This design was run with modified .lib files in place of the original ASAP7 PDK's. Gate delays, capacitances and power were changed (see the excerpt below), so these are not the results of the original ASAP7. The PDK's .lef, .gds and wire RC files are unchanged.

[config.mk]
export PLATFORM = asap7
export DESIGN_NAME = alu_share_arbiter_flat
export DESIGN_NICKNAME = d
export VERILOG_FILES = /design/src/rtl/alu_share_arbiter_if.sv /design/src/rtl/alu_share_arbiter.sv /design/src/flat_wrapper.sv
export SDC_FILE = /design/constraint.sdc
export NUM_CORES = 1
export LEC_CHECK = 0
export ABC_AREA = 0
export ABC_CLOCK_PERIOD_IN_PS = 232
export BC_NLDM_LIB_FILES = /design/modified/asap7sc7p5t_AO_RVT_FF_nldm_211120.lib /design/modified/asap7sc7p5t_INVBUF_RVT_FF_nldm_220122.lib /design/modified/asap7sc7p5t_OA_RVT_FF_nldm_211120.lib /design/modified/asap7sc7p5t_SIMPLE_RVT_FF_nldm_211120.lib /design/modified/asap7sc7p5t_SEQ_RVT_FF_nldm_220123.lib
export CAP_MARGIN = 20
export CELL_PAD_IN_SITES_DETAIL_PLACEMENT = 1
export CELL_PAD_IN_SITES_GLOBAL_PLACEMENT = 1
export CORE_AREA = 1 1 13 13.2
export CORNER = BC
export DETAILED_ROUTE_END_ITERATION = 10
export DIE_AREA = 0 0 14 14.2
export DONT_BUFFER_PORTS = 1
export PLACE_DENSITY_LB_ADDON = 0.1
export SYNTH_ARGS = -nofsm -noshare
export SYNTH_HDL_FRONTEND = slang
export SYNTH_SLANG_ARGS = --single-unit
[constraint.sdc]
# times in ps, capacitances in fF
create_clock -name clk -period 232 [get_ports clk]
set_input_delay 46.4 -clock clk [delete_from_list [all_inputs] [get_ports clk]]
set_output_delay 46.4 -clock clk [all_outputs]
set_load 0.5 [all_outputs]
[src/rtl/alu_share_arbiter_if.sv]
// alu_share_arbiter_if
//   Bundles every handshake/bus signal around the shared execute-stage ALU:
//   the two request ports, the combinational ALU hookup and the registered
//   response. clk/rst_n are not part of the bundle.
//
//   slave  modport : the arbiter (consumes requests and alu_result, drives
//                    readys, ALU control/operands and responses)
//   master modport : the environment (requesters plus the ALU itself)
//
//   Signals
//     req0_valid/ready, req0_op[3:0], req0_a/b[31:0]  port 0 (pipeline EX)
//     req1_valid/ready, req1_op[3:0], req1_a/b[31:0]  port 1 (aux unit)
//     req1_lock                                       port 1 keep-grant
//     alu_ctrl[3:0], alu_a/b[31:0]                    to ALU
//     alu_result[31:0]                                from ALU (combinational)
//     rsp0_valid, rsp1_valid, rsp_data[31:0], rsp_err response

interface alu_share_arbiter_if;
  logic        req0_valid;
  logic        req0_ready;
  logic [3:0]  req0_op;
  logic [31:0] req0_a;
  logic [31:0] req0_b;

  logic        req1_valid;
  logic        req1_ready;
  logic [3:0]  req1_op;
  logic [31:0] req1_a;
  logic [31:0] req1_b;
  logic        req1_lock;

  logic [3:0]  alu_ctrl;
  logic [31:0] alu_a;
  logic [31:0] alu_b;
  logic [31:0] alu_result;

  logic        rsp0_valid;
  logic        rsp1_valid;
  logic [31:0] rsp_data;
  logic        rsp_err;

  modport slave (
    input  req0_valid, req0_op, req0_a, req0_b,
    input  req1_valid, req1_op, req1_a, req1_b, req1_lock,
    input  alu_result,
    output req0_ready, req1_ready,
    output alu_ctrl, alu_a, alu_b,
    output rsp0_valid, rsp1_valid, rsp_data, rsp_err
  );

  modport master (
    output req0_valid, req0_op, req0_a, req0_b,
    output req1_valid, req1_op, req1_a, req1_b, req1_lock,
    output alu_result,
    input  req0_ready, req1_ready,
    input  alu_ctrl, alu_a, alu_b,
    input  rsp0_valid, rsp1_valid, rsp_data, rsp_err
  );
endinterface

[src/rtl/alu_share_arbiter.sv]
// alu_share_arbiter
//   Shares the single execute-stage ALU between port 0 (main pipeline EX)
//   and port 1 (auxiliary multi-cycle unit). One request is granted per
//   cycle, its op/operands drive the combinational ALU, and the result is
//   registered and returned to the winner exactly one cycle later.
//   Port 1 may lock the ALU for back-to-back sequences, bounded by MAX_LOCK.
//
//   Parameters
//     MAX_WAIT (1..15)  cycles port 1 may be denied before a forced grant
//     MAX_LOCK (1..255) max consecutive LOCK1 cycles for port 1
//
//   Ports
//     clk    clock
//     rst_n  synchronous active-low reset
//     bus    alu_share_arbiter_if.slave (requests, ALU drive, responses)
//
//   Build option
//     ALU_ARB_RR_EN  defined: round-robin arbitration in ARB (last_grant bit)
//                    undefined: port 0 priority with port 1 starvation counter

module alu_share_arbiter #(
  parameter int MAX_WAIT = 4,
  parameter int MAX_LOCK = 8
) (
  input  logic                      clk,
  input  logic                      rst_n,
  alu_share_arbiter_if.slave        bus
);

  localparam logic [7:0] LOCK_MAX = 8'(MAX_LOCK);
  localparam logic [3:0] OP_ADD   = 4'b0010;

  typedef enum logic {
    ST_ARB   = 1'b0,
    ST_LOCK1 = 1'b1
  } state_t;

  state_t      state_q, state_d;
  logic [7:0]  lock_cnt_q, lock_cnt_d;
  logic        force0_q, force0_d;
  logic        rsp0_valid_q, rsp0_valid_d;
  logic        rsp1_valid_q, rsp1_valid_d;
  logic [31:0] rsp_data_q, rsp_data_d;
  logic        rsp_err_q, rsp_err_d;

`ifdef ALU_ARB_RR_EN
  logic        last_grant_q, last_grant_d;   // 1 = port 1 granted last
`else
  localparam logic [3:0] WAIT_MAX = 4'(MAX_WAIT);
  logic [3:0]  wait_cnt_q, wait_cnt_d;
`endif

  logic        grant0;
  logic        grant1;
  logic [3:0]  alu_ctrl_c;
  logic [31:0] alu_a_c;
  logic [31:0] alu_b_c;
  logic        op_legal;

  // Grant selection. Everything is gated by rst_n so that readys stay low
  // and the ALU sees idle values while reset is held.
  always_comb begin
    grant0 = 1'b0;
    grant1 = 1'b0;
    if (rst_n) begin
      if (state_q == ST_LOCK1) begin
        grant1 = bus.req1_valid;
      end else if (force0_q && bus.req0_valid) begin
        // Port 0 gets the first slot after a lock was cut short.
        grant0 = 1'b1;
`ifdef ALU_ARB_RR_EN
      end else if (bus.req0_valid && bus.req1_valid) begin
        grant0 = last_grant_q;
        grant1 = ~last_grant_q;
      end else if (bus.req0_valid) begin
        grant0 = 1'b1;
`else
      end else if (bus.req0_valid &&
                   !(bus.req1_valid && (wait_cnt_q == WAIT_MAX))) begin
        grant0 = 1'b1;
`endif
      end else if (bus.req1_valid) begin
        grant1 = 1'b1;
      end
    end
  end

  // ALU drive follows the winner; idle is ADD 0+0. Illegal codes pass
  // through untouched, only the returned result is masked.
  always_comb begin
    alu_ctrl_c = OP_ADD;
    alu_a_c    = 32'd0;
    alu_b_c    = 32'd0;
    if (grant0) begin
      alu_ctrl_c = bus.req0_op;
      alu_a_c    = bus.req0_a;
      alu_b_c    = bus.req0_b;
    end else if (grant1) begin
      alu_ctrl_c = bus.req1_op;
      alu_a_c    = bus.req1_a;
      alu_b_c    = bus.req1_b;
    end
  end

  always_comb begin
    case (alu_ctrl_c)
      4'b0000, 4'b0001, 4'b0010, 4'b0110,
      4'b1000, 4'b1001, 4'b1010: op_legal = 1'b1;
      default:                   op_legal = 1'b0;
    endcase
  end

  // Next-state logic for the lock FSM, starvation/lock counters and the
  // registered response.
  always_comb begin
    state_d      = state_q;
    lock_cnt_d   = lock_cnt_q;
    force0_d     = force0_q;
    rsp0_valid_d = grant0;
    rsp1_valid_d = grant1;
    rsp_data_d   = rsp_data_q;
    rsp_err_d    = rsp_err_q;

    case (state_q)
      ST_ARB: begin
        force0_d = 1'b0;
        if (grant1 && bus.req1_lock) begin
          state_d    = ST_LOCK1;
          lock_cnt_d = 8'd1;
        end
      end
      ST_LOCK1: begin
        // Counts lock cycles, not grants: an idle lock cycle still uses
        // up the budget.
        lock_cnt_d = lock_cnt_q + 8'd1;
        if (lock_cnt_q == LOCK_MAX) begin
          state_d  = ST_ARB;
          force0_d = 1'b1;
        end else if (!bus.req1_lock) begin
          state_d = ST_ARB;
        end
      end
      default: state_d = ST_ARB;
    endcase

    if (grant0 || grant1) begin
      rsp_data_d = op_legal ? bus.alu_result : 32'd0;
      rsp_err_d  = ~op_legal;
    end
  end

`ifdef ALU_ARB_RR_EN
  always_comb begin
    last_grant_d = last_grant_q;
    if (grant1)      last_grant_d = 1'b1;
    else if (grant0) last_grant_d = 1'b0;
  end
`else
  // Starvation counter: only meaningful while port 1 keeps asking.
  always_comb begin
    wait_cnt_d = wait_cnt_q;
    if (!bus.req1_valid || grant1)  wait_cnt_d = 4'd0;
    else if (wait_cnt_q != WAIT_MAX) wait_cnt_d = wait_cnt_q + 4'd1;
  end
`endif

  always_ff @(posedge clk) begin
    if (!rst_n) begin
      state_q      <= ST_ARB;
      lock_cnt_q   <= 8'd0;
      force0_q     <= 1'b0;
      rsp0_valid_q <= 1'b0;
      rsp1_valid_q <= 1'b0;
      rsp_data_q   <= 32'd0;
      rsp_err_q    <= 1'b0;
`ifdef ALU_ARB_RR_EN
      last_grant_q <= 1'b0;
`else
      wait_cnt_q   <= 4'd0;
`endif
    end else begin
      state_q      <= state_d;
      lock_cnt_q   <= lock_cnt_d;
      force0_q     <= force0_d;
      rsp0_valid_q <= rsp0_valid_d;
      rsp1_valid_q <= rsp1_valid_d;
      rsp_data_q   <= rsp_data_d;
      rsp_err_q    <= rsp_err_d;
`ifdef ALU_ARB_RR_EN
      last_grant_q <= last_grant_d;
`else
      wait_cnt_q   <= wait_cnt_d;
`endif
    end
  end

  assign bus.req0_ready = grant0;
  assign bus.req1_ready = grant1;
  assign bus.alu_ctrl   = alu_ctrl_c;
  assign bus.alu_a      = alu_a_c;
  assign bus.alu_b      = alu_b_c;
  assign bus.rsp0_valid = rsp0_valid_q;
  assign bus.rsp1_valid = rsp1_valid_q;
  assign bus.rsp_data   = rsp_data_q;
  assign bus.rsp_err    = rsp_err_q;

endmodule
[src/flat_wrapper.sv]
// flat-port wrapper written by rule: the top's interface ports become plain ports
module alu_share_arbiter_flat 
#(
  parameter int MAX_WAIT = 4,
  parameter int MAX_LOCK = 8
)
  (clk, rst_n, bus_req0_valid, bus_req0_op, bus_req0_a, bus_req0_b, bus_req1_valid, bus_req1_op, bus_req1_a, bus_req1_b, bus_req1_lock, bus_alu_result, bus_req0_ready, bus_req1_ready, bus_alu_ctrl, bus_alu_a, bus_alu_b, bus_rsp0_valid, bus_rsp1_valid, bus_rsp_data, bus_rsp_err);
  alu_share_arbiter_if bus_i ();
  input  logic clk;
  input  logic rst_n;
  input wire logic [$bits(bus_i.req0_valid)-1:0] bus_req0_valid;
  input wire logic [$bits(bus_i.req0_op)-1:0] bus_req0_op;
  input wire logic [$bits(bus_i.req0_a)-1:0] bus_req0_a;
  input wire logic [$bits(bus_i.req0_b)-1:0] bus_req0_b;
  input wire logic [$bits(bus_i.req1_valid)-1:0] bus_req1_valid;
  input wire logic [$bits(bus_i.req1_op)-1:0] bus_req1_op;
  input wire logic [$bits(bus_i.req1_a)-1:0] bus_req1_a;
  input wire logic [$bits(bus_i.req1_b)-1:0] bus_req1_b;
  input wire logic [$bits(bus_i.req1_lock)-1:0] bus_req1_lock;
  input wire logic [$bits(bus_i.alu_result)-1:0] bus_alu_result;
  output wire logic [$bits(bus_i.req0_ready)-1:0] bus_req0_ready;
  output wire logic [$bits(bus_i.req1_ready)-1:0] bus_req1_ready;
  output wire logic [$bits(bus_i.alu_ctrl)-1:0] bus_alu_ctrl;
  output wire logic [$bits(bus_i.alu_a)-1:0] bus_alu_a;
  output wire logic [$bits(bus_i.alu_b)-1:0] bus_alu_b;
  output wire logic [$bits(bus_i.rsp0_valid)-1:0] bus_rsp0_valid;
  output wire logic [$bits(bus_i.rsp1_valid)-1:0] bus_rsp1_valid;
  output wire logic [$bits(bus_i.rsp_data)-1:0] bus_rsp_data;
  output wire logic [$bits(bus_i.rsp_err)-1:0] bus_rsp_err;
  assign bus_i.req0_valid = bus_req0_valid;
  assign bus_i.req0_op = bus_req0_op;
  assign bus_i.req0_a = bus_req0_a;
  assign bus_i.req0_b = bus_req0_b;
  assign bus_i.req1_valid = bus_req1_valid;
  assign bus_i.req1_op = bus_req1_op;
  assign bus_i.req1_a = bus_req1_a;
  assign bus_i.req1_b = bus_req1_b;
  assign bus_i.req1_lock = bus_req1_lock;
  assign bus_i.alu_result = bus_alu_result;
  assign bus_req0_ready = bus_i.req0_ready;
  assign bus_req1_ready = bus_i.req1_ready;
  assign bus_alu_ctrl = bus_i.alu_ctrl;
  assign bus_alu_a = bus_i.alu_a;
  assign bus_alu_b = bus_i.alu_b;
  assign bus_rsp0_valid = bus_i.rsp0_valid;
  assign bus_rsp1_valid = bus_i.rsp1_valid;
  assign bus_rsp_data = bus_i.rsp_data;
  assign bus_rsp_err = bus_i.rsp_err;
  alu_share_arbiter #(.MAX_WAIT(MAX_WAIT), .MAX_LOCK(MAX_LOCK)) u_core (.clk(clk), .rst_n(rst_n), .bus(bus_i));
endmodule
[asap7_excerpts/config.mk]
# From asap7/config.mk (excerpt)
# The design's config.mk overrides what is set with ?=.
export DONT_USE_CELLS          = *x1p*_ASAP7* *xp*_ASAP7*
export DONT_USE_CELLS          += SDF* ICG*
export PLACE_DENSITY ?= 0.60
export MIN_ROUTING_LAYER       ?= M2
export MIN_CLK_ROUTING_LAYER   ?= M4
export MAX_ROUTING_LAYER       ?= M7
[asap7_excerpts/tech.lef]
# From asap7/lef/asap7_tech_1x_201209.lef (excerpt)
LAYER M1
  TYPE ROUTING ;
  DIRECTION VERTICAL ;
  PITCH 0.036 ;
  WIDTH 0.018 ;
END M1
LAYER M2
  TYPE ROUTING ;
  DIRECTION HORIZONTAL ;
  WIDTH 0.018 ;
  PITCH 0.045 0.036 ;
END M2
LAYER M3
  TYPE ROUTING ;
  DIRECTION VERTICAL ;
  PITCH 0.036 ;
  WIDTH 0.018 ;
END M3
LAYER M4
  TYPE ROUTING ;
  DIRECTION HORIZONTAL ;
  PITCH 0.048 ;
  WIDTH 0.024 ;
END M4
LAYER M5
  TYPE ROUTING ;
  DIRECTION VERTICAL ;
  PITCH 0.048 ;
  WIDTH 0.024 ;
END M5
LAYER M6
  TYPE ROUTING ;
  DIRECTION HORIZONTAL ;
  PITCH 0.064 ;
  WIDTH 0.032 ;
END M6
LAYER M7
  TYPE ROUTING ;
  DIRECTION VERTICAL ;
  PITCH 0.064 ;
  WIDTH 0.032 ;
  TYPE ROUTING ;
  DIRECTION VERTICAL ;
END M7
# From asap7/lef/asap7sc7p5t_28_R_1x_220121a.lef (excerpt)
SITE asap7sc7p5t
  CLASS CORE ;
  SIZE 0.054 BY 0.270 ;
END asap7sc7p5t
[asap7_excerpts/setRC.tcl]
# From asap7/setRC.tcl (excerpt)
# Resistance in kohm and capacitance in fF, per um of wire. Final timing uses extracted values instead.
set_layer_rc -layer M2 -resistance 4.62311E-02 -capacitance 1.84542E-01
set_layer_rc -layer M3 -resistance 3.63251E-02 -capacitance 1.53955E-01
set_layer_rc -layer M4 -resistance 2.03083E-02 -capacitance 1.89434E-01
set_layer_rc -layer M5 -resistance 1.93005E-02 -capacitance 1.71593E-01
set_layer_rc -layer M6 -resistance 1.18619E-02 -capacitance 1.76146E-01
set_layer_rc -layer M7 -resistance 1.25311E-02 -capacitance 1.47030E-01
set_wire_rc -signal -resistance 3.23151E-02 -capacitance 1.73323E-01
set_wire_rc -clock -resistance 5.13971E-02 -capacitance 1.44549E-01
[asap7_excerpts/modified/cells.lib]
/* modified .lib: these are not the original PDK's values */
/* An excerpt, not the whole library; the values are the modified ones that the flow read. Cells:
   for some kinds of gate, the type with the most total area after synthesis of the first run. Some
   cells of the worst setup path after layout of the first run are included. Delay tables are given
   for some arcs of that path, cut to the rows and columns near its slews and loads. Of an arc's
   conditions, only those that set its delay on the path are kept. The other tables are samples, cut
   to their first index points. All files have the units and conditions of the first. Everything
   else is left out. */
/* /design/modified/asap7sc7p5t_AO_RVT_FF_nldm_211120.lib (modified) */
library (asap7sc7p5t_AO_RVT_FF_nldm_211120) {
  delay_model : table_lookup;
  capacitive_load_unit (1,ff);
  leakage_power_unit : "1pW";
  time_unit : "1ps";
  voltage_unit : "1V";
  input_threshold_pct_fall : 50;
  input_threshold_pct_rise : 50;
  nom_voltage : 0.77;
  output_threshold_pct_fall : 50;
  output_threshold_pct_rise : 50;
  slew_lower_threshold_pct_fall : 10;
  slew_lower_threshold_pct_rise : 10;
  slew_upper_threshold_pct_fall : 90;
  slew_upper_threshold_pct_rise : 90;
  lu_table_template (delay_template_7x7_x1) {
    variable_1 : input_net_transition;
    variable_2 : total_output_net_capacitance;
  }
  power_lut_template (power_template_7x7_x1) {
    variable_1 : input_transition_time;
    variable_2 : total_output_net_capacitance;
  }
  cell (AO32x1_ASAP7_75t_R) {
    area : 0.11664;
    leakage_power () {
      value : 62.408;
    }
    pin (Y) {
      direction : output;
      function : "(A1 * A2 * A3) + (B1 * B2)";
      timing () {
        related_pin : "B1";
        timing_sense : positive_unate;
        timing_type : combinational;
        when : "(A1 * A2 * !A3 * B2)";
        cell_rise (delay_template_7x7_x1) {
          index_1 ("10, 20, 40");
          index_2 ("0.72, 1.44");
          values ( \
            "28.2177, 32.4901", \
            "32.3271, 36.5918", \
            "38.6347, 43.0002" \
          );
        }
      }
      internal_power () {
        related_pin : "B2";
        when : "(!A1 * !A2 * !A3 * B1)";
        rise_power (power_template_7x7_x1) {
          index_1 ("5, 10");
          index_2 ("0.72, 1.44");
          values ( \
            "0.15355, 0.159136", \
            "0.14918, 0.154376" \
          );
        }
      }
    }
    pin (A1) {
      direction : input;
      capacitance : 0.511458;
      rise_capacitance : 0.50695;
      fall_capacitance : 0.511458;
    }
    pin (A2) {
      direction : input;
      capacitance : 0.432158;
      rise_capacitance : 0.432158;
      fall_capacitance : 0.429077;
    }
    pin (A3) {
      direction : input;
      capacitance : 0.476052;
      rise_capacitance : 0.476052;
      fall_capacitance : 0.472725;
    }
    pin (B1) {
      direction : input;
      capacitance : 0.447036;
      rise_capacitance : 0.446346;
      fall_capacitance : 0.447036;
    }
    pin (B2) {
      direction : input;
      capacitance : 0.407642;
      rise_capacitance : 0.407642;
      fall_capacitance : 0.402919;
    }
  }
}
/* /design/modified/asap7sc7p5t_INVBUF_RVT_FF_nldm_220122.lib (modified) */
library (asap7sc7p5t_INVBUF_RVT_FF_nldm_211120) {
  lu_table_template (delay_template_7x7_x1) {
    variable_1 : input_net_transition;
    variable_2 : total_output_net_capacitance;
  }
  cell (BUFx2_ASAP7_75t_R) {
    area : 0.0729;
    leakage_power () {
      value : 92.1973;
    }
    pin (Y) {
      direction : output;
      function : "A";
    }
    pin (A) {
      direction : input;
      capacitance : 0.646287;
      rise_capacitance : 0.646287;
      fall_capacitance : 0.645911;
    }
  }
  cell (BUFx6f_ASAP7_75t_R) {
    area : 0.1458;
    pin (Y) {
      direction : output;
      function : "A";
      timing () {
        related_pin : "A";
        timing_sense : positive_unate;
        timing_type : combinational;
        cell_rise (delay_template_7x7_x1) {
          index_1 ("20, 40");
          index_2 ("5.76, 11.52, 23.04");
          values ( \
            "17.1701, 20.1239, 25.6039", \
            "20.7264, 23.7543, 29.2323" \
          );
        }
      }
    }
    pin (A) {
      direction : input;
      capacitance : 1.49314;
      rise_capacitance : 1.49314;
      fall_capacitance : 1.48917;
    }
  }
  cell (INVx1_ASAP7_75t_R) {
    area : 0.04374;
    leakage_power () {
      value : 25.7668;
    }
    pin (Y) {
      direction : output;
      function : "!A";
      timing () {
        related_pin : "A";
        timing_sense : negative_unate;
        timing_type : combinational;
        cell_rise (delay_template_7x7_x1) {
          index_1 ("5, 10");
          index_2 ("0.72, 1.44, 2.88");
          values ( \
            "6.17767, 8.52665, 13.1263", \
            "7.93568, 10.5269, 15.1058" \
          );
        }
      }
    }
    pin (A) {
      direction : input;
      capacitance : 0.683716;
      rise_capacitance : 0.683678;
      fall_capacitance : 0.683716;
    }
  }
}
/* /design/modified/asap7sc7p5t_OA_RVT_FF_nldm_211120.lib (modified) */
library (asap7sc7p5t_OA_RVT_FF_nldm_211120) {
  lu_table_template (delay_template_7x7_x1) {
    variable_1 : input_net_transition;
    variable_2 : total_output_net_capacitance;
  }
  power_lut_template (power_template_7x7_x1) {
    variable_1 : input_transition_time;
    variable_2 : total_output_net_capacitance;
  }
  cell (OA211x2_ASAP7_75t_R) {
    area : 0.11664;
    leakage_power () {
      value : 61.5272;
    }
    pin (Y) {
      direction : output;
      function : "(A1 * B * C) + (A2 * B * C)";
      timing () {
        related_pin : "A2";
        timing_sense : positive_unate;
        timing_type : combinational;
        cell_rise (delay_template_7x7_x1) {
          index_1 ("20, 40, 80");
          index_2 ("2.88, 5.76, 11.52");
          values ( \
            "23.7238, 28.0895, 35.7376", \
            "27.623, 32.0696, 39.771", \
            "32.7255, 37.1256, 44.8701" \
          );
        }
      }
      internal_power () {
        related_pin : "C";
        when : "(!A1 * A2 * B)";
        rise_power (power_template_7x7_x1) {
          index_1 ("5, 10, 20");
          index_2 ("1.44, 2.88, 5.76");
          values ( \
            "0.217684, 0.223375, 0.232133", \
            "0.215665, 0.221163, 0.229998", \
            "0.21316, 0.217805, 0.220514" \
          );
        }
      }
    }
    pin (A1) {
      direction : input;
      capacitance : 0.665634;
      rise_capacitance : 0.660066;
      fall_capacitance : 0.665634;
    }
    pin (A2) {
      direction : input;
      capacitance : 0.701615;
      rise_capacitance : 0.701182;
      fall_capacitance : 0.701615;
    }
    pin (B) {
      direction : input;
      capacitance : 0.537531;
      rise_capacitance : 0.537531;
      fall_capacitance : 0.529258;
    }
    pin (C) {
      direction : input;
      capacitance : 0.550131;
      rise_capacitance : 0.550131;
      fall_capacitance : 0.540145;
    }
  }
}
/* /design/modified/asap7sc7p5t_SIMPLE_RVT_FF_nldm_211120.lib (modified) */
library (asap7sc7p5t_SIMPLE_RVT_FF_nldm_250407) {
  lu_table_template (delay_template_7x7) {
    variable_1 : input_net_transition;
    variable_2 : total_output_net_capacitance;
  }
  cell (AND3x1_ASAP7_75t_R) {
    area : 0.08748;
    cell_leakage_power : 37.3997;
    leakage_power () {
      value : 37.3997;
    }
    pin (Y) {
      direction : output;
      function : "(A * B * C)";
      timing () {
        related_pin : "C";
        timing_sense : positive_unate;
        timing_type : combinational;
        cell_rise (delay_template_7x7) {
          index_1 ("10, 20");
          index_2 ("0.72, 1.44, 2.88");
          values ( \
            "20.1185, 23.0569, 28.0906", \
            "21.4729, 24.4211, 29.4684" \
          );
        }
      }
    }
    pin (A) {
      direction : input;
      capacitance : 0.777453;
      rise_capacitance : 0.776382;
      fall_capacitance : 0.777453;
    }
    pin (B) {
      direction : input;
      capacitance : 0.728812;
      rise_capacitance : 0.728812;
      fall_capacitance : 0.715518;
    }
    pin (C) {
      direction : input;
      capacitance : 0.768046;
      rise_capacitance : 0.768046;
      fall_capacitance : 0.753839;
    }
  }
  cell (AND4x2_ASAP7_75t_R) {
    area : 0.11664;
    pin (Y) {
      direction : output;
      function : "(A * B * C * D)";
      timing () {
        related_pin : "B";
        timing_sense : positive_unate;
        timing_type : combinational;
        cell_rise (delay_template_7x7) {
          index_1 ("10, 20");
          index_2 ("2.88, 5.76");
          values ( \
            "33.1097, 39.1257", \
            "35.3765, 41.3873" \
          );
        }
      }
    }
    pin (A) {
      direction : input;
      capacitance : 0.781649;
      rise_capacitance : 0.780364;
      fall_capacitance : 0.781649;
    }
    pin (B) {
      direction : input;
      capacitance : 0.730234;
      rise_capacitance : 0.730234;
      fall_capacitance : 0.717232;
    }
    pin (C) {
      direction : input;
      capacitance : 0.727527;
      rise_capacitance : 0.727527;
      fall_capacitance : 0.714104;
    }
    pin (D) {
      direction : input;
      capacitance : 0.748627;
      rise_capacitance : 0.748627;
      fall_capacitance : 0.734076;
    }
  }
  cell (NAND2x1_ASAP7_75t_R) {
    area : 0.08748;
    cell_leakage_power : 42.3532;
    leakage_power () {
      value : 42.3532;
    }
    pin (Y) {
      direction : output;
      function : "(!A) + (!B)";
      timing () {
        related_pin : "A";
        timing_sense : negative_unate;
        timing_type : combinational;
        cell_rise (delay_template_7x7) {
          index_1 ("5, 10");
          index_2 ("0.72, 1.44");
          values ( \
            "7.59984, 9.56206", \
            "9.2061, 11.18" \
          );
        }
      }
    }
    pin (A) {
      direction : input;
      capacitance : 0.927923;
      rise_capacitance : 0.927923;
      fall_capacitance : 0.898967;
    }
    pin (B) {
      direction : input;
      capacitance : 0.929273;
      rise_capacitance : 0.927888;
      fall_capacitance : 0.929273;
    }
  }
  cell (NOR2x1_ASAP7_75t_R) {
    area : 0.08748;
    cell_leakage_power : 43.1205;
    leakage_power () {
      value : 43.1205;
    }
    pin (Y) {
      direction : output;
      function : "(!A * !B)";
      timing () {
        related_pin : "A";
        timing_sense : negative_unate;
        timing_type : combinational;
        cell_rise (delay_template_7x7) {
          index_1 ("5, 10");
          index_2 ("0.72, 1.44, 2.88");
          values ( \
            "6.72714, 8.60009, 12.2633", \
            "7.93548, 9.86821, 13.5498" \
          );
        }
      }
    }
    pin (A) {
      direction : input;
      capacitance : 1.23107;
      rise_capacitance : 1.18961;
      fall_capacitance : 1.23107;
    }
    pin (B) {
      direction : input;
      capacitance : 1.24773;
      rise_capacitance : 1.24773;
      fall_capacitance : 1.24552;
    }
  }
  cell (OR3x1_ASAP7_75t_R) {
    area : 0.08748;
    cell_leakage_power : 76.447;
    leakage_power () {
      value : 76.447;
    }
    pin (Y) {
      direction : output;
      function : "(A) + (B) + (C)";
      timing () {
        related_pin : "A";
        timing_sense : positive_unate;
        timing_type : combinational;
        cell_rise (delay_template_7x7) {
          index_1 ("5, 10, 20");
          index_2 ("0.72, 1.44, 2.88");
          values ( \
            "10.6845, 12.9107, 17.0834", \
            "12.1897, 14.4187, 18.5994", \
            "14.2456, 16.5067, 20.7446" \
          );
        }
      }
    }
    pin (A) {
      direction : input;
      capacitance : 0.660232;
      rise_capacitance : 0.660232;
      fall_capacitance : 0.658992;
    }
    pin (B) {
      direction : input;
      capacitance : 0.619319;
      rise_capacitance : 0.607475;
      fall_capacitance : 0.619319;
    }
    pin (C) {
      direction : input;
      capacitance : 0.652731;
      rise_capacitance : 0.639495;
      fall_capacitance : 0.652731;
    }
  }
  cell (XNOR2x2_ASAP7_75t_R) {
    area : 0.16038;
    cell_leakage_power : 120.405;
    leakage_power () {
      value : 120.405;
    }
    pin (Y) {
      direction : output;
      function : "(A * B) + (!A * !B)";
      timing () {
        related_pin : "A";
        timing_sense : non_unate;
        timing_type : combinational;
        cell_rise (delay_template_7x7) {
          index_1 ("5, 10");
          index_2 ("1.44, 2.88, 5.76");
          values ( \
            "19.4912, 21.6225, 25.4491", \
            "20.5773, 22.7137, 26.5364" \
          );
        }
      }
    }
    pin (A) {
      direction : input;
      capacitance : 1.17964;
      rise_capacitance : 1.17265;
      fall_capacitance : 1.17964;
    }
    pin (B) {
      direction : input;
      capacitance : 1.10563;
      rise_capacitance : 1.10563;
      fall_capacitance : 1.00086;
    }
  }
}
/* /design/modified/asap7sc7p5t_SEQ_RVT_FF_nldm_220123.lib (modified) */
library (asap7sc7p5t_SEQ_RVT_FF_nldm_220123) {
  lu_table_template (delay_template_7x7) {
    variable_1 : input_net_transition;
    variable_2 : total_output_net_capacitance;
  }
  power_lut_template (passive_power_template_7x1) {
    variable_1 : input_transition_time;
  }
  cell (DFFHQNx1_ASAP7_75t_R) {
    area : 0.2916;
    leakage_power () {
      value : 152.205;
    }
    pin (QN) {
      direction : output;
      function : "IQN";
    }
    pin (CLK) {
      direction : input;
      capacitance : 0.642072;
      rise_capacitance : 0.636462;
      fall_capacitance : 0.642072;
      internal_power () {
        when : "(!D * !QN)";
        fall_power (passive_power_template_7x1) {
          index_1 ("5, 10, 20");
          values ( \
            "0.766435, 0.760248, 0.754742" \
          );
        }
      }
    }
    pin (D) {
      direction : input;
      capacitance : 0.76426;
      rise_capacitance : 0.76426;
      fall_capacitance : 0.761685;
    }
    ff (IQN,IQNN) {
      clocked_on : "CLK";
      next_state : "!D";
    }
  }
  cell (DFFHQNx2_ASAP7_75t_R) {
    area : 0.30618;
    pin (QN) {
      direction : output;
      function : "IQN";
      timing () {
        related_pin : "CLK";
        timing_sense : non_unate;
        timing_type : rising_edge;
        cell_rise (delay_template_7x7) {
          index_1 ("20, 40");
          index_2 ("1.44, 2.88, 5.76");
          values ( \
            "47.0088, 51.1689, 57.7998", \
            "51.0649, 55.2325, 61.8626" \
          );
        }
      }
    }
    pin (CLK) {
      direction : input;
      capacitance : 0.64201;
      rise_capacitance : 0.63642;
      fall_capacitance : 0.64201;
    }
    pin (D) {
      direction : input;
      capacitance : 0.76451;
      rise_capacitance : 0.76451;
      fall_capacitance : 0.761901;
    }
    ff (IQN,IQNN) {
      clocked_on : "CLK";
      next_state : "!D";
    }
  }
}
(results with the modified .lib)
Word-level counts from Yosys, hierarchy flattened
Cells that the tools add are included.

$add $sub $neg: 2. Eq/ne operators: 11. Mux-type cells: 25. Bitwise logic cells: 3. Reductions and logical operators: 11.

Operator list (number): 32-bit two-way mux (5); 8-bit one-hot mux with 2 select lines (1); 1-bit two-way mux (14); 4-bit == test (second input constant) (3); 8-bit by 1-bit adder with 8-bit output (second input constant) (1); 4-bit by 3-bit == test with 1-bit output (second input constant) (2); 8-bit by 4-bit == test with 1-bit output (second input constant) (1); 4-bit two-way mux (2); 8-bit two-way mux (1); 7-bit OR reduction (1); 4-bit by 1-bit adder with 4-bit output (second input constant) (1); 4-bit by 1-bit == test with 1-bit output (second input constant) (1); 4-bit by 2-bit == test with 1-bit output (second input constant) (1); 1-bit logical AND (4); 4-bit logical NOT (1); 4-bit by 3-bit != test with 1-bit output (second input constant) (1); 1-bit one-hot mux with 2 select lines (2); 1-bit inverter (3); 1-bit logical NOT (2); 1-bit logical OR (2); 2-bit by 1-bit != test with 1-bit output (second input constant) (1); 2-bit != test (second input constant) (1); 2-bit OR reduction (1).

Register bits after elaboration: 49. Input bits: 173. Logic and storage cells: 60.

Longest topological paths before layout
Gate-level depths: netlist of the first run.

Word-level depth: 14. Mapped depth: 7.

Worst setup path before layout of the first run
Ideal clock, no wire load.

Path type: flip-flop to output port. Start point: register u_core.wait_cnt_q[0]. End point: output bus_alu_a[23]. Arrival time: 209.4 ps. Required time: 185.6 ps. Path slack: -23.8 ps. Cell stages (with the launch flop): 8. Buffers on the path: 3. Cells stage by stage: DFFHQNx1 AND3x1 AND4x1 BUFx6f OA211x2 BUFx6f BUFx2 AO32x1.

Word-level cells in the longest chain between the ends: 10. Elaborated cells on any way between the ends: 14.

RTL lines: from (decl) (RTL line alu_share_arbiter.sv:50) `logic [3:0] wait_cnt_q, wait_cnt_d;`; from (signal assigned) (RTL line alu_share_arbiter.sv:192) `wait_cnt_q <= wait_cnt_d;`; 4-bit by 3-bit == test with 1-bit output (*) (RTL line alu_share_arbiter.sv:79) `!(bus.req1_valid && (wait_cnt_q == WAIT_MAX))) begin`; 1-bit logical AND (*) (RTL line alu_share_arbiter.sv:79); 1-bit logical NOT (*) (RTL line alu_share_arbiter.sv:79); 1-bit logical AND (*) (RTL line alu_share_arbiter.sv:78) `end else if (bus.req0_valid &&`; 1-bit two-way mux (RTL line alu_share_arbiter.sv:78); 1-bit two-way mux (RTL line alu_share_arbiter.sv:68) `end else if (force0_q && bus.req0_valid) begin`; 1-bit two-way mux (RTL line alu_share_arbiter.sv:66) `if (state_q == ST_LOCK1) begin`; 1-bit two-way mux (RTL line alu_share_arbiter.sv:65) `if (rst_n) begin`; 32-bit two-way mux (RTL line alu_share_arbiter.sv:98) `end else if (grant1) begin`; 32-bit two-way mux (*) (RTL line alu_share_arbiter.sv:94) `if (grant0) begin`; to (decl) (RTL line flat_wrapper.sv:24) `output wire logic [$bits(bus_i.alu_a)-1:0] bus_alu_a;`.

Every way passes the cells marked *; elsewhere a longest branch is shown, timed or not.

Worst setup path after layout of the first run
Start point: register u_core.wait_cnt_q[0]. End point: output bus_alu_a[16].

Same word-level chain as after synthesis.

The excerpt's cells in the synthesized netlist of the first run
Instances and area: DFFHQNx1 (number 49, area 14.288 µm²); AO32x1 (number 64, area 7.465 µm²); OA211x2 (number 43, area 5.016 µm²); NAND2x1 (number 37, area 3.237 µm²); BUFx2 (number 35, area 2.552 µm²); INVx1 (number 46, area 2.012 µm²); AND3x1 (number 9, area 0.787 µm²); OR3x1 (number 8, area 0.700 µm²); BUFx6f (number 2, area 0.292 µm²); XNOR2x2 (number 1, area 0.160 µm²); NOR2x1 (number 1, area 0.087 µm²); types not in the excerpt (14) (number 50, area 5.205 µm²); all cells (number 345, area 41.801 µm²).

Worst setup path after layout of the first run, arc by arc
Loads are pin plus wire capacitance. Wire resistance can move a delay away from a plain table lookup.

Path type: flip-flop to output port. Launch clock arrival: 45.8 ps.

Arcs: DFFHQNx2 (pins CLK to QN, edges rise to rise, wire delay to the input 0.0 ps, input transition 23.6 ps, load 1.66 fF, cell delay 48.4 ps); AND3x1 (pins C to Y, edges rise to rise, wire delay to the input 0.1 ps, input transition 16.9 ps, load 0.76 fF, cell delay 21.2 ps); AND4x2 (pins B to Y, edges rise to rise, wire delay to the input 0.1 ps, input transition 10.6 ps, load 5.09 fF, cell delay 37.5 ps); OA211x2 (pins A2 to Y, edges rise to rise, wire delay to the input 0.5 ps, input transition 27.1 ps, load 6.13 fF, cell delay 29.5 ps); BUFx6f (pins A to Y, edges rise to rise, wire delay to the input 0.9 ps, input transition 23.4 ps, load 13.31 fF, cell delay 19.1 ps); AO32x1 (pins B1 to Y, edges rise to rise, wire delay to the input 6.3 ps, input transition 26.7 ps, load 0.93 fF, cell delay 35.7 ps).

Arrival time: 245.1 ps. Required time: 185.6 ps. Path slack: -59.5 ps.

(results with the modified .lib)
==> results of run 1 <==
[per-layer routing]
metal | track usage (%) | vias up | part of all wire (%) | wire (µm)
M6 | 0 | 0 | 0 | 0
M4 | 7.04 | 164 | 17 | 238
M1 | - | 1304 | - | -
M7 | 0 | - | 0 | 0
M5 | 4.12 | 2 | 13 | 178
M3 | 12.7 | 372 | 37 | 511
M2 | 14.4 | 1823 | 32 | 439
[area by class of cell]
| type | instances | area, µm² | area share [%] |
|---|---|---|---|
| Clock buffer | 5 | 0.510 | 1.10 |
| Inverter | 47 | 2.08 | 4.48 |
| Tap cell | 88 | 2.57 | 5.52 |
| Multi-Input combinational cell | 212 | 23.0 | 49.4 |
| Timing Repair Buffer | 35 | 3.91 | 8.40 |
| Sequential cell | 49 | 14.3 | 30.7 |
| Clock inverter | 2 | 0.160 | 0.345 |
[power breakdown]
part           total [mW]  switching, mW  internal (mW)
Combinational       0.150         0.0696         0.0807
Sequential          0.369         0.0117          0.358
Clock               0.187          0.119         0.0677
[registers in the layout, indices dropped and copies added, names as in the netlist]
| signal | cells |
|---|---|
| u_core.bus.rsp_data | 32 |
| u_core.force0_q | 1 |
| u_core.state_q | 1 |
| u_core.wait_cnt_q | 4 |
| u_core.lock_cnt_q | 8 |
| u_core.bus.rsp0_valid | 1 |
| u_core.bus.rsp1_valid | 1 |
| u_core.bus.rsp_err | 1 |
[logic make-up (layout without fill, tap and decap cells)]
kind of cell              after synthesis  count (layout)  synth area share [%]
AOI/OAI and AO/OA                     132             132                  36.3
buffers and inverters                  84              89                  11.8
and+or+nand+nor                        78              78                  17.0
DFF                                    49              49                  34.2
xor gates and xnor gates                2               2                 0.767
[what timing repair did]
action | in CTS | in global routing
setup buffers | 3 | 1
pin swaps | 34 | 34
hold buffers | 1 | 1
gates resized for setup | 14 | 3
endpoints found under the setup margin | 102 | 102
hold endpoints to repair | 3 | 1
cloned | 3 | 1
[worst max-delay path: cells and delay by family, from the launching register on]
family,cells,cell delay (ps)
buf+inv,1,19
simple gates,2,59
compound gates,2,65
flops,1,48
[cell usage in the layout, fill, tap and decap left out, types with 2 or more instances in the layout]
cell and instances:
AND3x1 9, OR3x1 8, AND4x1 4, OA21x2 2
AOI21x1 2, AO21x1 8, BUFx6f 15, BUFx4 5
OR4x1 2, INVx1 45, DFFHQNx1 48, AND2x2 7
OAI21x1 12, BUFx3 18, OA211x2 43, BUFx2 2
NAND2x1 37, AO32x1 64, OR2x2 3, INVx2 2
[how the worst min path moves through the flow]
| stage | slack [ps] | end | startpoint | cells past startpoint |
|---|---|---|---|---|
| floorplan | 55 | u_core.force0_q | u_core.force0_q | 2 |
| global placement | 49 | u_core.wait_cnt_q[1] | bus_req1_valid | 1 |
| detailed placement | 50 | u_core.wait_cnt_q[1] | bus_req1_valid | 1 |
| CTS | 0.8 | u_core.wait_cnt_q[0] | bus_req1_valid | 1 |
| global route | 1 | u_core.bus.rsp_data[13] | bus_alu_result[13] | 1 |
| finish | 4 | u_core.bus.rsp_data[14] | bus_alu_result[14] | 1 |
==> flow_metrics.tcl, run 1 <==
set metrics [dict create \
    slew_violations 0 \
    worst_slack_ps -59.5 \
    drc 0 \
    peakVddDrop_mv 4.01 \
    grt_max_degree 90 \
    cp_data_arrival_time_ps 245 \
    area_delta_synth_final_pct 11.3 \
    crit_required_ps 186 \
    r2r_start "u_core.wait_cnt_q[0]" \
    r2r_slack_ps -20 \
    tightestPinTransition_ps 67.2 \
    antenna_left 0 \
    cts_made_buffers 5 \
    chipWidth_um 14 \
    grt-ovfl-total 0 \
    fin_crit_ps 292 \
    crit_chain "AND3x1 -> AND4x2 -> OA211x2 -> BUFx6f -> AO32x1" \
    synth_nets 518 \
    port_buffers 0 \
    final_nets 523 \
    dieArea_um2 199 \
    fin_tns_setup_ps -4188 \
    grt_util_all_layers_pct 7.65 \
    fmax_mhz 3430 \
    r2r_cells 9 \
    synth_area_leaders "DFFHQNx1 34%, AO32x1 18%, OA211x2 12%" \
    ys_seq_elements 49 \
    grt_pass1_wl_um 1920 \
    avgSynthCellArea_um2 0.121 \
    reg2reg_to "u_core.bus.rsp_data[24]" \
    cts.sink_count 49 \
    critPathMaxFanout 25 \
    synth_warnings 1 \
    leakagePower_nw 24.1 \
    setup-violations-final 102 \
    status "finished with violations" \
    yosysMostFrequentCell "AO32x1" \
    drive_gt1_share_pct 30.6 \
    wire_per_inst_um 3.12 \
    n_fill_cell 782 \
    critPathSlowestCell "DFFHQNx2" \
    crit_type "flip-flop to output pin" \
    synth_ff_type "DFFHQNx1" \
    dp_cells 422 \
    synthArstFlopShare_pct 0 \
    clk_pin_slew_ps 25 \
    initial_utilization_pct 29.5 \
    end_kind "output pin" \
    std_cell_rows 44 \
    crit_start "u_core.wait_cnt_q[0]" \
    tritoncts "built" \
    slew_headroom_pct 79.0 \
    place_congestion 0.605 \
    netlist_area_um2 41.8 \
    rsz0062_at_grt "true" \
    clk_path_buf_depth 2 \
    final.period_utilization_pct 126 \
    dp_slack_ps -11.1 \
    design_area_um2 46.5 \
    cp-start-kind "flip-flop" \
    drt_iter0_drc 100 \
    cts_max_level 2 \
    grt_pass1_vias 3724 \
    dr.pass1.iters 3 \
    drv_cap 0 \
    core_area_um2 142 \
    ys_types 25 \
    drt-vias-per-instance 8.37 \
    syn_inst 345 \
    violations "negative setup slack" \
    antenna_cells 0 \
    ys_seq_area_share_pct 34.2 \
    drt_wl_total_um 1370 \
    slowest_delay_ps 48 \
    final_core_util_pct 32.8 \
    die_height_um 14.2 \
    placed_cell_area_um2 44.6 \
    synth_common_cells "64 x AO32x1, 49 x DFFHQNx1, 46 x INVx1" \
    io_pins 278 \
    clkLatencyLatePin_ps 46 \
    finalHoldViolations 0 \
    p_per_area_nw_per_um2 15200 \
    clock_skew_ps 3.98 \
    hold_class "input pin to flip-flop" \
    clock_tree.root_cell "BUFx4" \
    yosysTopAreaCell "DFFHQNx1" \
    dp_hpwl_um 1090 \
    power_mw 0.707 \
    crit_end "bus_alu_a[16]" \
    synth.top_cell.area_share_pct 34.2 \
    holdWs_ps 3.60 \
    instances_no_fill 438 \
    vias 3665 \
]
Note: power is estimated with default switching activity, not from simulation.
==> run 2, diff against run 1 <==
--- a/config.mk
+++ b/config.mk
@@ -5,16 +5,16 @@
 export SDC_FILE = /design/constraint.sdc
 export NUM_CORES = 1
 export LEC_CHECK = 0
-export ABC_AREA = 0
+export ABC_AREA = 1
 export ABC_CLOCK_PERIOD_IN_PS = 232
 export BC_NLDM_LIB_FILES = /design/modified/asap7sc7p5t_AO_RVT_FF_nldm_211120.lib /design/modified/asap7sc7p5t_INVBUF_RVT_FF_nldm_220122.lib /design/modified/asap7sc7p5t_OA_RVT_FF_nldm_211120.lib /design/modified/asap7sc7p5t_SIMPLE_RVT_FF_nldm_211120.lib /design/modified/asap7sc7p5t_SEQ_RVT_FF_nldm_220123.lib
 export CAP_MARGIN = 20
 export CELL_PAD_IN_SITES_DETAIL_PLACEMENT = 1
 export CELL_PAD_IN_SITES_GLOBAL_PLACEMENT = 1
-export CORE_AREA = 1 1 13 13.2
+export CORE_AREA = 1 1 13.9 14.1
 export CORNER = BC
 export DETAILED_ROUTE_END_ITERATION = 10
-export DIE_AREA = 0 0 14 14.2
+export DIE_AREA = 0 0 14.9 15.1
 export DONT_BUFFER_PORTS = 1
 export PLACE_DENSITY_LB_ADDON = 0.1
 export SYNTH_ARGS = -nofsm -noshare
(results with the modified .lib)
==> flow_metrics.tcl, run 2 <==
set metrics [dict create \
    status "finished with violations" \
    violations "negative setup slack" \
    final.period_utilization_pct 121 \
    core_area_um2 167 \
    die_height_um 15.1 \
    ys_seq_area_share_pct 29.2 \
    slew_violations 0 \
    rsz0062_at_grt "true" \
    synthArstFlopShare_pct 0 \
    clk_pin_slew_ps 24 \
    initial_utilization_pct 29.4 \
    crit_required_ps 186 \
    clock_skew_ps 3.86 \
    r2r_cells 15 \
    vias 3695 \
    drt-vias-per-instance 6.84 \
    wl_m4_um 223 \
    netlist_area_um2 48.9 \
    antenna_cells 0 \
    finalHoldViolations 0 \
    fmax_mhz 3570 \
    synth.top_cell.area_share_pct 29.2 \
    grt_pass1_wl_um 2120 \
    fin_crit_ps 280 \
    cts.sink_count 49 \
    cts_made_buffers 5 \
    dp_cells 496 \
    drt_wl_total_um 1500 \
    drt_iter0_drc 45 \
    final_core_util_pct 36.3 \
    drc 0 \
    final_nets 616 \
    hp-start "bus_req1_lock" \
    n_fill_cell 959 \
    ys_types 26 \
    dp_hpwl_um 1210 \
    wl_m2_um 538 \
    clock_tree.root_cell "BUFx4" \
    routed.top_layer "M5" \
    synth_common_cells "71 x INVx1, 50 x AO22x2, 49 x DFFHQNx1, 49 x NAND2x1, 32 x NOR2x2" \
    synth_ff_type "DFFHQNx1" \
    r2r_start "u_core.wait_cnt_q[0]" \
    dr.pass1.iters 2 \
    crit_type "flip-flop to output pin" \
    clk_path_buf_depth 2 \
    syn_inst 390 \
    hold_class "input pin to flip-flop" \
    antenna_left 0 \
    grt_max_degree 32 \
    final_common_cell "INVx1" \
    r2r_slack_ps -31 \
    std_cell_rows 48 \
    leakagePower_nw 33.2 \
    final_cell_mix "70 x INVx1, 53 x AO22x2, 49 x DFFHQNx1, 38 x NAND2x1" \
    hold_depth 4 \
    yosysMostFrequentCell "INVx1" \
    wire_per_inst_um 2.77 \
    grt_pass1_vias 3763 \
    io_pins 278 \
    worst_slack_ps -48.0 \
    tritoncts "built" \
    cts_max_level 2 \
    hold_end "u_core.state_q" \
    drv_cap 0 \
    peakVddDrop_mv 3.67 \
    cp-start-kind "flip-flop" \
    area_delta_synth_final_pct 23.6 \
    place_congestion 0.604 \
    synth_nets 563 \
    clkLatencyLatePin_ps 47 \
    synth_area_leaders "DFFHQNx1 29%, AO22x2 15%, NOR2x2 9.5%" \
    p_per_area_nw_per_um2 14100 \
    drive_gt1_share_pct 51.4 \
    largest_reg_flops 32 \
    instances_no_fill 540 \
    synth_warnings 1 \
    yosysTopAreaCell "DFFHQNx1" \
    dr_wl_m3_um 568 \
    port_buffers 0 \
    cp_data_arrival_time_ps 234 \
    setup-violations-final 103 \
    end_kind "output pin" \
    avgSynthCellArea_um2 0.125 \
    dieArea_um2 225 \
    critPathMaxFanout 13 \
    slew_headroom_pct 85.2 \
    reg2reg_to "u_core.bus.rsp_data[4]" \
    chipWidth_um 14.9 \
    tightestPinTransition_ps 47.3 \
    ys_seq_elements 49 \
    grt-ovfl-total 0 \
    grt_util_all_layers_pct 7.58 \
]
[run 2: logic make-up (layout without fill, tap and decap cells)]
family                 Yosys count  count (layout)  synth area share, %
flip-flops                      49              49                 29.2
buffers and inverters          100             154                 12.2
XOR/XNOR                         1               1                0.328
AO/OA/AOI/OAI                  117             117                 30.2
AND/OR/NAND/NOR                123             123                 28.0
[run 2: metrics by stage]
step / setup TNS (ps) / hold slack (ps) / area (µm²) / power, mW / worst slack (ps)
CTS: -3381 / 4.39 / 56.8 / 0.822 / -45.3
global route: -4865 / 3.52 / 60.4 / 0.879 / -57.0
finish: -3880 / 5.43 / 60.4 / 0.849 / -48.0
detailed placement: -1148 / 38.4 / 52.7 / 0.592 / -20.8
floorplan: -1442 / 37.2 / 49.6 / 0.574 / -21.1
global placement: -896 / 38.2 / 52.7 / 0.591 / -15.8
[run 2: routing by layer]
metal | global-route usage [%] | up-vias
M6 | 0 | 0
M7 | 0 | -
M1 | - | 1373
M2 | 15.5 | 1806
M3 | 12.1 | 327
M5 | 4.11 | 0
M4 | 6.08 | 189
[run 2: timing repair]
item / in CTS / in global routing
endpoints found under the hold margin: 6 / 0
setup buffers: 11 / 14
setup endpoints to repair: 100 / 103
cloned: 5 / 5
resized for setup: 41 / 41
hold buffers: 2 / 0
pin swaps: 16 / 43
[run 2: power by group]
part	internal (mW)	switching (mW)	total (mW)
registers	0.355	0.0102	0.365
clock network	0.0764	0.129	0.205
logic	0.150	0.129	0.279
[run 2: worst max path at each step]
| stage | from | to | slack [ps] | cells past startpoint |
|---|---|---|---|---|
| after CTS | u_core.wait_cnt_q[0] | bus_alu_b[22] | -45 | 8 |
| after global routing | u_core.wait_cnt_q[1] | bus_alu_a[6] | -57 | 7 |
| final | u_core.wait_cnt_q[0] | bus_alu_a[2] | -48 | 8 |
| after detailed placement | u_core.wait_cnt_q[1] | bus_alu_b[31] | -21 | 8 |
| after global placement | u_core.wait_cnt_q[1] | bus_alu_a[13] | -16 | 8 |
| after floorplan | u_core.wait_cnt_q[0] | bus_alu_a[10] | -21 | 9 |
[run 2: final cells by class]
| class | instances | area, µm² | share of cell area [%] |
|---|---|---|---|
| clock buffers | 6 | 0.583 | 0.965 |
| clock inverters | 2 | 0.204 | 0.338 |
| inverters | 75 | 3.46 | 5.72 |
| multi-input cells | 241 | 29.8 | 49.3 |
| flip-flops and latches | 49 | 14.3 | 23.6 |
| well taps | 96 | 2.80 | 4.63 |
| repair buffers | 70 | 9.19 | 15.2 |
| repair inverters | 1 | 0.146 | 0.241 |
[run 2: critical path, stage by stage (launching register included)]
cell and delay (ps):
DFFHQNx1 49, NAND2x2 15, INVx2 9, NAND2x2 9, OAI21x1 16, NAND2x2 16
INVx5 16, BUFx6f 21, AO22x1 31
==> run 3, diff against run 2 <==
--- a/config.mk
+++ b/config.mk
@@ -11,10 +11,11 @@
 export CAP_MARGIN = 20
 export CELL_PAD_IN_SITES_DETAIL_PLACEMENT = 1
 export CELL_PAD_IN_SITES_GLOBAL_PLACEMENT = 1
-export CORE_AREA = 1 1 13.9 14.1
+export CORE_AREA = 1 1 12.1 12.3
 export CORNER = BC
+export CTS_CLUSTER_SIZE = 28
 export DETAILED_ROUTE_END_ITERATION = 10
-export DIE_AREA = 0 0 14.9 15.1
+export DIE_AREA = 0 0 13.1 13.3
 export DONT_BUFFER_PORTS = 1
 export PLACE_DENSITY_LB_ADDON = 0.1
 export SYNTH_ARGS = -nofsm -noshare
(results with the modified .lib)
==> flow_metrics.tcl, run 3 (synthesized netlist as in run 2, its figures left out) <==
set metrics [dict create \
    initial_utilization_pct 39.9 \
    clk_path_buf_depth 2 \
    crit_end "bus_alu_a[0]" \
    grt-ovfl-total 0 \
    n_fill_cell 809 \
    dp_slack_ps -11.4 \
    grt_pass1_vias 3649 \
    port_buffers 0 \
    p_per_area_nw_per_um2 14300 \
    cts_made_buffers 5 \
    dp_hpwl_um 1120 \
    critPathMaxFanout 13 \
    r2r_cells 15 \
    p_int_mw 0.557 \
    drv_cap 0 \
    std_cell_rows 41 \
    grt_pass1_wl_um 2010 \
    power_frac_comb_pct 30.2 \
    seq_power_share_pct 44.5 \
    crit_chain "NAND2x2 -> INVx2 -> NAND2x2 -> OAI21x1 -> NAND2x2 -> INVx4 -> BUFx6f -> AO22x1" \
    clock_skew_ps 3.94 \
    drive_gt1_share_pct 47.1 \
    cp_data_arrival_time_ps 236 \
    tightestPinTransition_ps 53.2 \
    antenna_cells 0 \
    drt_iter0_drc 67 \
    crit_required_ps 186 \
    vias 3585 \
    final_common_cell "INVx1" \
    tritoncts "built" \
    clk_pin_slew_ps 25 \
    p_sw_mw 0.264 \
    drt_wl_total_um 1380 \
    switching_share_pct 32.2 \
    grt_util_all_layers_pct 9.20 \
    finalHoldViolations 0 \
    drc 0 \
    cpMostUsedCell "NAND2x2" \
    final_cell_mix "70 x INVx1, 51 x AO22x2, 49 x NAND2x1, 49 x DFFHQNx1, 37 x BUFx3" \
    hold_class "input pin to flip-flop" \
    grt_max_degree 32 \
    worst_slack_ps -50.6 \
    dr.pass1.iters 2 \
    multi_input_area_um2 29.0 \
    io_pins 278 \
    crit_start "u_core.wait_cnt_q[0]" \
    rsz0062_at_grt "true" \
    drt-vias-per-instance 6.93 \
    setup-violations-final 103 \
    r2r_slack_ps -42 \
    area_delta_synth_final_pct 17.0 \
    place_congestion 0.525 \
    antenna_left 0 \
    dieArea_um2 174 \
    clkLatencyLatePin_ps 47 \
    die_height_um 13.3 \
    fin_tns_setup_ps -4269 \
    final_nets 607 \
    reg2reg_to "u_core.bus.rsp_data[31]" \
    cts_max_level 2 \
    placed_cell_area_um2 52.5 \
    largest_reg_flops 32 \
    cp-start-kind "flip-flop" \
    end_kind "output pin" \
    cts.sink_count 49 \
    fin_crit_ps 283 \
    instances_no_fill 517 \
    leakagePower_nw 30.2 \
    slowest_delay_ps 50 \
    clock_tree.root_cell "BUFx4" \
    final_core_util_pct 46.7 \
    final.period_utilization_pct 122 \
    core_area_um2 123 \
    status "finished with violations" \
    critPathSlowestCell "DFFHQNx1" \
    violations "negative setup slack" \
    p_clk_share_pct 25.4 \
    r2r_start "u_core.wait_cnt_q[1]" \
    regArea_um2 14.3 \
    peakVddDrop_mv 4.27 \
    fmax_mhz 3540 \
    chipWidth_um 13.1 \
    slew_violations 0 \
    slew_headroom_pct 83.4 \
    design_area_um2 57.2 \
    power_mw 0.821 \
    holdWs_ps 1.62 \
    dp_cells 484 \
    crit_type "flip-flop to output pin" \
    wire_per_inst_um 2.67 \
]
[run 3: worst min-delay path by stage]
stage / slack [ps] / to / cells after the start / from
final: 2 / u_core.bus.rsp_data[27] / 2 / bus_alu_result[27]
after detailed placement: 38 / u_core.lock_cnt_q[7] / 1 / u_core.lock_cnt_q[7]
after global routing: 0.7 / u_core.bus.rsp_data[27] / 2 / bus_alu_result[27]
after CTS: 0.7 / u_core.bus.rsp_data[27] / 2 / bus_alu_result[27]
after global placement: 38 / u_core.lock_cnt_q[7] / 1 / u_core.lock_cnt_q[7]
after floorplan: 37 / u_core.lock_cnt_q[7] / 1 / u_core.lock_cnt_q[7]
[run 3: critical path: cells and delay by family (launching register included)]
kind                   cells  cell delay, ps
AND/OR/NAND/NOR            3              41
flip-flops                 1              50
AO/OA/AOI/OAI              2              50
buffers and inverters      3              44
[run 3: layout make-up]
cell class | count | area share (%)
tap | 82 | 4.18
clock buffer | 5 | 0.892
inverter | 75 | 5.99
multi-input combinational | 241 | 50.6
sequential | 49 | 25.0
clock inverter | 3 | 0.815
timing repair buffer | 62 | 12.5
[run 3: power groups by stage]
stage | Combinational (mW) | Clock (mW) | Sequential, mW
finish | 0.248 | 0.208 | 0.365
global route | 0.259 | 0.222 | 0.366
CTS | 0.251 | 0.213 | 0.365
detailed placement | 0.214 | 0 | 0.378
global placement | 0.213 | 0 | 0.378
floorplan | 0.197 | 0 | 0.378
[run 3: metal layers]
metal | wire length, µm | global-route usage, % | vias up
M3 | 555 | 16.5 | 331
M7 | 0 | 0 | -
M5 | 147 | 4.97 | 0
M2 | 431 | 17.4 | 1721
M4 | 246 | 7.08 | 177
M6 | 0 | 0 | 0
M1 | - | - | 1356
[run 3: repair_timing]
action / 4_1_cts / 5_1_grt
pin swaps: 19 / 14
hold buffers: 2 / 0
resized for setup: 40 / 6
hold endpoints to repair: 4 / 0
gates cloned: 7 / 0
endpoints found under the setup margin: 100 / 103
setup buffers: 14 / 7
